File: src/rtl/demux_pkg.sv
// Shared encodings and state type for the 1-to-4 demux scheduler.
package demux_pkg;

  // Demux select encodings, {sel_a, sel_b}.
  localparam logic [1:0] LANE_A = 2'b00;
  localparam logic [1:0] LANE_B = 2'b01;
  localparam logic [1:0] LANE_C = 2'b10;
  localparam logic [1:0] LANE_D = 2'b11;

  // Routing mode.
  localparam logic MODE_RR   = 1'b0;
  localparam logic MODE_ADDR = 1'b1;

  typedef enum logic {
    ST_IDLE = 1'b0,
    ST_HOLD = 1'b1
  } state_e;

endpackage

File: src/rtl/rr_next_lane.sv
// Finds the first enabled lane at or after (incl_start=1) or strictly after (incl_start=0)
// `start`, searching upward with wrap 3->0. With incl_start=0 the search ends on `start`
// itself, so a sole enabled lane returns itself.
module rr_next_lane (
  input  logic [1:0] start,
  input  logic [3:0] lane_en,
  input  logic       incl_start,
  output logic [1:0] lane,
  output logic       none
);

  // Scan from the farthest offset down so the nearest enabled lane wins.
  always_comb begin
    logic [1:0] cand;
    lane = start;
    none = 1'b1;
    for (int i = 3; i >= 0; i--) begin
      cand = start + 2'(i) + 2'(!incl_start);
      if (lane_en[cand]) begin
        lane = cand;
        none = 1'b0;
      end
    end
  end

endmodule

File: src/rtl/demux_1_4_scheduler.sv
// Sequencing controller for a 1-to-4 demux: routes a valid/ready stream to four lanes,
// round-robin in bursts or by per-word address, through a one-entry output register.
module demux_1_4_scheduler
  import demux_pkg::*;
#(
  parameter int unsigned WIDTH = 1,
  parameter int unsigned BURST = 4
) (
  input  logic             clk,
  input  logic             rst_n,
  input  logic             mode,
  input  logic [3:0]       lane_en,
  input  logic             in_valid,
  input  logic [WIDTH-1:0] in_data,
  input  logic [1:0]       in_sel,
  output logic             in_ready,
  output logic [3:0]       out_valid,
  output logic [WIDTH-1:0] out_data,
  input  logic [3:0]       out_ready,
  output logic             sel_a,
  output logic             sel_b,
  output logic             drop,
  output logic             busy
);

  localparam logic [7:0] BurstLen = 8'(BURST);

  state_e           state_q, state_d;
  logic [1:0]       ptr_q, ptr_d;
  logic [7:0]       bcnt_q, bcnt_d;
  logic [1:0]       tgt_q;
  logic [WIDTH-1:0] data_q;
  logic             drop_q;

  logic [1:0] fix_lane, adv_lane;
  logic       fix_none, adv_none;
  logic       rr_block, accept, routable, load, drain;
  logic [1:0] new_tgt;
  logic [7:0] cnt_inc;

  // Round-robin target: ptr if enabled, else the next enabled lane above it.
  rr_next_lane u_fix (
    .start      (ptr_q),
    .lane_en    (lane_en),
    .incl_start (1'b1),
    .lane       (fix_lane),
    .none       (fix_none)
  );

  // Post-burst advance: next enabled lane strictly after the current target.
  rr_next_lane u_adv (
    .start      (fix_lane),
    .lane_en    (lane_en),
    .incl_start (1'b0),
    .lane       (adv_lane),
    .none       (adv_none)
  );

  // Handshake and routing decode.
  always_comb begin
    rr_block = (mode == MODE_RR) && (lane_en == 4'b0000);
    in_ready = rst_n && !rr_block && ((state_q == ST_IDLE) || out_ready[tgt_q]);
    accept   = in_valid && in_ready;
    new_tgt  = (mode == MODE_ADDR) ? in_sel : fix_lane;
    routable = (mode == MODE_ADDR) ? lane_en[in_sel] : !fix_none;
    load     = accept && routable;
    drain    = (state_q == ST_HOLD) && out_ready[tgt_q];
  end

  // Burst bookkeeping; a fixed-up pointer restarts the burst count.
  always_comb begin
    ptr_d   = ptr_q;
    bcnt_d  = bcnt_q;
    cnt_inc = (lane_en[ptr_q] ? bcnt_q : 8'd0) + 8'd1;
    if (accept && (mode == MODE_RR)) begin
      if (cnt_inc >= BurstLen) begin
        ptr_d  = adv_none ? fix_lane : adv_lane;
        bcnt_d = 8'd0;
      end else begin
        ptr_d  = fix_lane;
        bcnt_d = cnt_inc;
      end
    end
  end

  // FSM state register.
  always_ff @(posedge clk or negedge rst_n) begin
    if (!rst_n) begin
      state_q <= ST_IDLE;
    end else begin
      state_q <= state_d;
    end
  end

  // FSM next state; a dropped word never moves the stage.
  always_comb begin
    state_d = state_q;
    unique case (state_q)
      ST_IDLE: if (load) state_d = ST_HOLD;
      ST_HOLD: begin
        if (load) begin
          state_d = ST_HOLD;
        end else if (drain) begin
          state_d = ST_IDLE;
        end
      end
      default: state_d = ST_IDLE;
    endcase
  end

  // FSM outputs.
  always_comb begin
    out_valid = (state_q == ST_HOLD) ? (4'b0001 << tgt_q) : 4'b0000;
    busy      = (state_q == ST_HOLD);
  end

  // Output stage, pointer, burst counter and drop pulse.
  always_ff @(posedge clk or negedge rst_n) begin
    if (!rst_n) begin
      ptr_q  <= LANE_A;
      bcnt_q <= 8'd0;
      tgt_q  <= LANE_A;
      data_q <= '0;
      drop_q <= 1'b0;
    end else begin
      ptr_q  <= ptr_d;
      bcnt_q <= bcnt_d;
      drop_q <= accept && !routable;
      if (load) begin
        tgt_q  <= new_tgt;
        data_q <= in_data;
      end
    end
  end

  assign out_data = data_q;
  assign sel_a    = tgt_q[1];
  assign sel_b    = tgt_q[0];
  assign drop     = drop_q;

endmodule

File: config.mk
export PLATFORM = asap7
export DESIGN_NAME = demux_1_4_scheduler
export DESIGN_NICKNAME = d
export VERILOG_FILES = /design/src/rtl/demux_pkg.sv /design/src/rtl/rr_next_lane.sv /design/src/rtl/demux_1_4_scheduler.sv
export SDC_FILE = /design/constraint.sdc
export NUM_CORES = 1
export LEC_CHECK = 0
export BUFFER_PORTS_ARGS = -buffer_cell BUFx3_ASAP7_75t_R
export CAP_MARGIN = 25
export CORE_AREA = 1 1 7.2 7.4
export CORNER = TC
export CTS_CLUSTER_SIZE = 40
export DETAILED_ROUTE_END_ITERATION = 8
export DIE_AREA = 0 0 8.2 8.4
export PLACE_DENSITY = 0.63
export RECOVER_POWER = 100
export SLEW_MARGIN = 20
export SYNTH_ARGS = -nofsm -noshare
export SYNTH_HDL_FRONTEND = slang
export SYNTH_SLANG_ARGS = --single-unit
File: constraint.sdc
# times in ps, capacitances in fF
create_clock -name clk -period 331 [get_ports clk]
set_clock_uncertainty 10 [all_clocks]
set_input_delay 49.65 -clock clk [delete_from_list [all_inputs] [get_ports clk]]
set_output_delay 49.65 -clock clk [all_outputs]
set_load 0.5 [all_outputs]
==> results.yml, run 1 <==
global_routing:
  grt_remaining_overflow: 0
  grt_pass1_wl_um: 466
  grt_max_degree: 13
  track_usage_pct: 5.33
  first_global_vias: 1070
synth:
  ys_ff_latch: 9
  ys_seq_area_share_pct: 23.5
  yosysMostFrequentCell: "INVx1"
  async_reset_ff_share_pct: 100
  avgSynthCellArea_um2: 0.126
  ys.flop_type: "DFFASRHQNx1"
  ys_warn_count: 1
  yosys.area.top_type_share_pct: 23.5
  netlist-cell-type-count: 37
  synthesis.area_um2: 14.5
  synth_area_leader_cell: "DFFASRHQNx1"
  synth_commonest_cells: "17 x INVx1, 11 x AND3x1, 9 x DFFASRHQNx1"
  syn_inst: 115
  synth_area_leaders: "DFFASRHQNx1 24%, AND3x1 6.6%, INVx1 5.1%"
sta:
  setup_viol: 0
  finalWorstPathRequiredPeriod_ps: 317
  slew_headroom_pct: 74.1
  hold_violations: 0
  timing.setup.tns_ps: 0
  rsz0062_at_grt: "false"
  drv_slew: 0
  finalCritPeriodShare_pct: 95.8
  worst_pin_slew_ps: 82.7
  fmax_ghz: 3.15
cells_and_area:
  layout-drive-gt1-share_pct: 44.3
  fill_cells: 201
  regArea_um2: 3.41
  syn2layout_area_growth_pct: 25.2
  antennaDiodeCount: 0
  multi_input_area_um2: 9.39
  fin_nets: 165
  fin_util_pct: 47.5
drt:
  vias: 1150
  firstDrtPassIters: 2
  dr.first_iter.drc_count: 22
  drc_errors: 0
  drt_wl_total_um: 279
  antenna_left: 0
  wl_m3_um: 135
  viasPerCell: 5.90
  wl_m2_um: 111
  wl_per_cell_um: 1.43
  route.m4.wl_um: 19
clocking:
  cts_max_level: 1
  clkTransAtPathRegs_ps: 20
  insertion_delay_ps: 39
  ctsResizeCount: 0
  cts-buffers-inserted: 3
  clock_sinks: 9
  cts_root_buffer: "BUFx2"
  cts_tree: "built"
  clk_path_buf_depth: 2
worst_setup_path:
  end_kind: "output port"
  cpMostUsedCell: "BUFx3"
  cp_slowest_cell: "DFFASRHQNx1"
  critPathKind: "reg2out"
  start_kind: "flop"
  crit_family: "simple AND/OR/NAND/NOR gates"
  max_stage_delay_ps: 64
  worstPathArrival_ps: 257
  path_cells: "BUFx3, INVx2, OA211x2, OR4x2, AND3x1, BUFx3"
  required_ps: 271
  critPathBufInv: 3
  cp_max_fo: 5
power:
  power.leakage_uw: 0.0125
  powerDensity_nw_per_um2: 13800
  ir_drop_v: 0.00367
floorplanning:
  die-height_um: 8.40
  dieArea_um2: 68.9
  rows: 23
  dieWidth_um: 8.20
  coreArea_um2: 38.2
  start_util_pct: 37.9
  ios: 25
place:
  globalplace.congestion: 0.505
  hpwl_um: 222
  port_buffers: 24
run:
  cap_violations: 0
outcome:
  status: "finished clean"
min_path:
  hold_path_class: "in2async"
-- placed cells by master, fill, tap and decap left out, types with 2 or more instances in the layout --
| cell | n |
|---|---|
| BUFx3 | 19 |
| INVx1 | 17 |
| BUFx2 | 13 |
| AND3x1 | 11 |
| DFFASRHQNx1 | 9 |
| TIEHIx1 | 9 |
| AO21x1 | 7 |
| OA21x2 | 6 |
| NAND2x1 | 5 |
| NOR2x1 | 5 |
| AOI21x1 | 5 |
| OA211x2 | 4 |
| AND2x2 | 4 |
| OR3x1 | 3 |
| OR2x2 | 3 |
| AO31x2 | 3 |
| AO211x2 | 2 |
| NAND3x1 | 2 |
| AND4x2 | 2 |
| AOI211x1 | 2 |
| OAI22x1 | 2 |
| AO22x1 | 2 |
-- report_power, final --
group          internal (µW)  total [µW]  switching [µW]
logic                   76.4         148            71.4
clock network           21.9        33.7            11.8
registers               50.9        69.8            18.9
-- path summary, 6_finish.rpt --
path	start	endpoint	slack (ps)	cells after the start
hold reg to reg	out_data	out_data	48	1
min in group clk	in_data	out_data	44	4
max in group asynchronous	rst_n	out_data	280	2
setup reg to reg	tgt_q[1]	tgt_q[0]	16	7
hold / removal	rst_n	drop	12	2
setup / recovery	tgt_q[1]	in_ready	14	6
-- final cells by class --
class / instances / share of cell area [%]
Inverter: 18 / 4.42
Clock buffer: 4 / 2.33
Tap cell: 46 / 7.39
Timing Repair Buffer: 29 / 13.2
Sequential cell: 9 / 18.8
Multi-Input combinational cell: 80 / 51.7
Tie cell: 9 / 2.17
-- routing by layer --
layer	up-vias	global-route usage (%)	share of wire (%)
M1	469	-	-
M2	621	11.1	40
M3	49	10.8	48
M4	11	1.80	6.8
M5	0	2.33	4.3
M6	0	0	0
M7	-	0	0
-- flip-flops by register name, indices dropped and copies added (netlist names) --
signal / cells
drop: 1
out_data: 1
bcnt_q: 2
busy: 1
ptr_q: 2
tgt_q: 2
-- what timing repair did --
| action | in CTS | in global routing |
|---|---|---|
| gates cloned | 0 | 0 |
| pin swaps | 1 | 1 |
| hold endpoints to repair | 9 | 0 |
| hold buffers | 1 | 0 |
| endpoints found under the setup margin | 1 | 1 |
| setup buffers | 1 | 1 |
-- worst register-to-register path: stages, from the launching register on --
cell,delay [ps]
DFFASRHQNx1,64
BUFx3,26
INVx2,13
OA211x2,32
OR4x2,47
BUFx2,39
NAND3x1,36
OA21x2,30
-- stage by stage --
step                instance area (µm²)  setup WS (ps)  instances  hold WS, ps  total power, µW
floorplan                          14.8           44.9        123         18.5              192
global placement                   17.7           19.1        188         38.3              218
detailed placement                 17.7           15.8        188         38.6              219
CTS                                18.3           2.91        194         6.82              255
global route                       18.2           7.73        195         11.1              262
finish                             18.2           13.9        195         11.6              251
-- kinds of logic after synthesis --
group,count (synthesis),synth area share (%)
compound gates,40,37.9
xor+xnor,1,1.11
buf+inv,25,10.5
flops,9,23.5
other cells,1,0.302
simple gates,39,26.7
(Power assumes the default switching activity.)
==> run 2, diff against run 1 <==
- SETUP_SLACK_MARGIN: default -> 30.0
==> results.yml, run 2 (same netlist as run 1, synthesis figures left out) <==
sta:
  rsz0062_at_grt: "true"
  worst_pin_slew_ps: 83.5
  timing.setup.tns_ps: 0
  setup_viol: 0
  setup_slack_ps: 13.8
  drv_slew: 0
  finalCritPeriodShare_pct: 95.8
  fmax_ghz: 3.15
  finalWorstPathRequiredPeriod_ps: 317
  hold_violations: 0
  slew_headroom_pct: 73.9
place:
  place_area_um2: 17.7
  globalplace.congestion: 0.505
  hpwl_um: 222
  placed_cells: 188
  port_buffers: 24
  pre_cts_ws_ps: 15.8
worst_setup_path:
  crit_family: "flip-flops"
  ff2ff_setup_slack_ps: 15
  cp_slowest_cell: "DFFASRHQNx1"
  max_stage_delay_ps: 67
  r2r_end: "tgt_q[0]"
  cp_max_fo: 5
  worstPathArrival_ps: 258
  end_kind: "output port"
  critPathBufInv: 3
  worstReg2RegStart: "tgt_q[1]"
  required_ps: 271
  rr_worst_depth: 7
  start_kind: "flop"
  path_cells: "BUFx2, INVx3, OA211x2, OR4x2, AND3x1, BUFx3"
  critPathKind: "reg2out"
drt:
  drc_errors: 0
  firstDrtPassIters: 2
  viasPerCell: 5.91
  antenna_left: 0
  wl_per_cell_um: 1.45
  dr.first_iter.drc_count: 13
  vias: 1170
  drt_wl_total_um: 287
cells_and_area:
  layout-drive-gt1-share_pct: 45.4
  largestRegisters: "bcnt_q x2, ptr_q x2, tgt_q x2"
  syn2layout_area_growth_pct: 27.1
  layout_common_cells: "21 x BUFx3, 17 x INVx1, 14 x BUFx2"
  stdcell_count: 198
  fin_nets: 168
  final_common_cell: "BUFx3"
  final_area_um2: 18.4
  antennaDiodeCount: 0
floorplanning:
  start_util_pct: 37.9
  dieArea_um2: 68.9
  dieWidth_um: 8.20
  die-height_um: 8.40
  rows: 23
  coreArea_um2: 38.2
  ios: 25
power:
  switching_share_pct: 40.3
  p_sw_uw: 104
  p_int_uw: 154
  power.leakage_uw: 0.0129
  seqPwrFrac_pct: 27.1
  p_comb_share_pct: 59.8
  powerDensity_nw_per_um2: 14000
  clock_power_share_pct: 13.0
  ir_drop_v: 0.00378
global_routing:
  grt_remaining_overflow: 0
  track_usage_pct: 5.45
  first_global_vias: 1078
  grt_max_degree: 13
  grt_pass1_wl_um: 473
clocking:
  cts-buffers-inserted: 3
  insertion_delay_ps: 39
  clkTransAtPathRegs_ps: 20
  clk_path_buf_depth: 2
  cts_max_level: 1
  cts_root_buffer: "BUFx2"
  cts_tree: "built"
  clock_sinks: 9
run:
  cap_violations: 0
outcome:
  status: "finished clean"
min_path:
  hold_path_class: "in2async"
## run 2: through the flow
stage                     hold slack (ps)  util [%]  power, µW
after floorplan                      18.5         -        192
after global placement               38.3      46.4        218
after detailed placement             38.6      46.4        219
after CTS                            13.9      48.4        261
after global routing                 17.3      48.2        269
final                                17.1      48.2        259
## run 2: worst max path at each step
stage	startpoint	endpoint	slack, ps	cells past startpoint
after floorplan	tgt_q[1]	ptr_q[0]	45	6
after global placement	tgt_q[1]	in_ready	19	5
after detailed placement	tgt_q[1]	in_ready	16	5
after CTS	tgt_q[1]	in_ready	12	5
after global routing	tgt_q[1]	in_ready	5	6
final	tgt_q[1]	in_ready	14	6
## run 2: power groups by stage
| stage | Clock, µW | Combinational, µW | Sequential (µW) |
|---|---|---|---|
| floorplan | 0 | 127 | 65.5 |
| global placement | 0 | 146 | 72.0 |
| detailed placement | 0 | 147 | 72.0 |
| CTS | 34.3 | 157 | 70.0 |
| global route | 35.5 | 163 | 71.3 |
| finish | 33.7 | 155 | 70.2 |
## run 2: final cells by class
class	count	area [µm²]
Inverter	18	0.816
Sequential cell	9	3.41
Clock buffer	4	0.423
Multi-Input combinational cell	80	9.39
Fill cell	201	19.8
Timing Repair Buffer	32	2.64
Tie cell	9	0.394
Tap cell	46	1.34
## run 2: timing repair
action                                  in CTS  in global routing
endpoints found under the setup margin       4                  5
hold buffers                                 1                  0
hold endpoints to repair                     9                  0
pin swaps                                    4                  3
setup buffers                                3                  2
gates resized for setup                      1                  0
## run 2: metal layers
layer  vias to the layer above  routed length [µm]  track usage, %  share of wire (%)
M1                         475                   -               -                  -
M2                         626                 113            11.6                 39
M3                          58                 140            10.9                 49
M4                          11                  20            1.74                7.0
M5                           0                  12            2.33                4.2
M6                           0                   0               0                  0
M7                           -                   0               0                  0
==> run 3, diff against run 2 <==
==> constraint.sdc (replaced) <==
# times in ps, capacitances in fF
create_clock -name clk -period 331 [get_ports clk]
set_clock_uncertainty 10 [all_clocks]
set_input_delay 33.1 -clock clk [delete_from_list [all_inputs] [get_ports clk]]
set_output_delay 33.1 -clock clk [all_outputs]
set_load 0.5 [all_outputs]
==> results.yml, run 3 (same netlist as run 1, synthesis figures left out) <==
drt:
  wl_per_cell_um: 1.48
  firstDrtPassIters: 2
  drc_errors: 0
  dr.first_iter.drc_count: 66
  vias: 1139
  viasPerCell: 5.75
  antenna_left: 0
  drt_wl_total_um: 294
worst_setup_path:
  ff2ff_setup_slack_ps: 22
  critPathBufInv: 1
  crit_family: "simple AND/OR/NAND/NOR gates"
  worst-path-stages: 6
  critPathKind: "reg2reg"
  path_cells: "OR2x2, OA211x2, OR4x2, BUFx2, NAND2x1, OA31x2"
  worstPathArrival_ps: 320
  cp_slowest_cell: "DFFASRHQNx1"
  end_kind: "flop"
  max_stage_delay_ps: 73
  cp_max_fo: 7
  rr_worst_depth: 6
  required_ps: 342
  start_kind: "flop"
cells_and_area:
  multi_input_area_um2: 9.46
  layout_common_cells: "19 x BUFx3, 18 x INVx1, 17 x BUFx2"
  layout-drive-gt1-share_pct: 44.7
  fin_nets: 168
  regArea_um2: 3.41
  fill_cells: 225
  largestRegisters: "bcnt_q x2, ptr_q x2, tgt_q x2"
  antennaDiodeCount: 0
  stdcell_count: 198
  syn2layout_area_growth_pct: 26.3
  final_common_cell: "BUFx3"
clocking:
  clk_path_buf_depth: 2
  cts_root_buffer: "BUFx2"
  clkTransAtPathRegs_ps: 17
  cts_tree: "built"
  cts_max_level: 1
  clock_sinks: 9
  cts-buffers-inserted: 3
  insertion_delay_ps: 38
  ctsResizeCount: 0
sta:
  hold_violations: 0
  fmax_ghz: 3.23
  worst_pin_slew_ps: 94.9
  timing.setup.tns_ps: 0
  setup_viol: 0
  finalCritPeriodShare_pct: 93.5
  slew_headroom_pct: 70.3
  rsz0062_at_grt: "true"
  drv_slew: 0
  finalWorstPathRequiredPeriod_ps: 309
power:
  ir_drop_v: 0.00364
  power.leakage_uw: 0.0127
  powerDensity_nw_per_um2: 13200
floorplanning:
  coreArea_um2: 38.2
  ios: 25
  rows: 23
  die-height_um: 8.40
  dieWidth_um: 8.20
  dieArea_um2: 68.9
  start_util_pct: 37.9
place:
  port_buffers: 24
  hpwl_um: 232
  placed_cells: 187
  globalplace.congestion: 0.504
run:
  cap_violations: 0
global_routing:
  grt_pass1_wl_um: 501
  grt_max_degree: 13
  first_global_vias: 1108
  track_usage_pct: 5.59
  grt_remaining_overflow: 0
min_path:
  hold_path_class: "in2async"
outcome:
  status: "finished clean"
run 3: final timing paths:
check | to | start
worst max-delay path | ptr_q[0] | tgt_q[1]
min in group clk | out_data | in_data
worst min-delay path | drop | rst_n
worst max register to register | ptr_q[0] | tgt_q[1]
max in group asynchronous | out_data | rst_n
worst min register to register | out_data | out_data
run 3: cell type report:
class / instances / area share [%]
clock buffer: 4 / 1.59
tap: 46 / 7.33
multi-input combinational: 80 / 51.7
tie: 9 / 2.15
timing repair buffer: 32 / 14.3
sequential: 9 / 18.6
inverter: 18 / 4.30
run 3: power by group:
| group | total, µW | internal, µW | switching (µW) | leakage [µW] |
|---|---|---|---|---|
| Combinational | 144 | 76.0 | 68.4 | 0.0108 |
| Sequential | 73.8 | 51.0 | 22.8 | 0.00159 |
| Clock | 22.8 | 12.2 | 10.6 | 0.000273 |
| Total | 241 | 139 | 102 | 0.0127 |
run 3: worst reg2reg max path, stage by stage (launching register included):
cell         delay, ps
DFFASRHQNx1         73
OR2x2               30
OA211x2             34
OR4x2               46
BUFx2               33
NAND2x1             30
OA31x2              36
run 3: metal layers:
| layer | share of wire [%] | wire [µm] | track usage [%] |
|---|---|---|---|
| M2 | 39 | 116 | 12.6 |
| M3 | 49 | 144 | 11.4 |
| M4 | 8.2 | 24 | 1.50 |
| M5 | 3.1 | 9 | 1.74 |
| M6 | 0 | 0 | 0 |
| M7 | 0 | 0 | 0 |
run 3: per-stage QoR:
step	util [%]	setup WS, ps	power [µW]	hold WS, ps	area, µm²
global route	47.9	12.1	252	19.1	18.3
finish	47.9	21.5	241	18.5	18.3
floorplan	-	44.9	192	1.94	14.8
global placement	46.2	25.2	216	21.5	17.7
CTS	47.6	22.1	245	0.257	18.2
detailed placement	46.2	21.3	217	21.8	17.7
run 3: timing repair:
action                                  4_1_cts  5_1_grt
gates cloned                                  0        0
endpoints found under the setup margin        3        6
hold endpoints to repair                      9        8
hold buffers                                  1        1
pin swaps                                     2        1
setup buffers                                 2        3
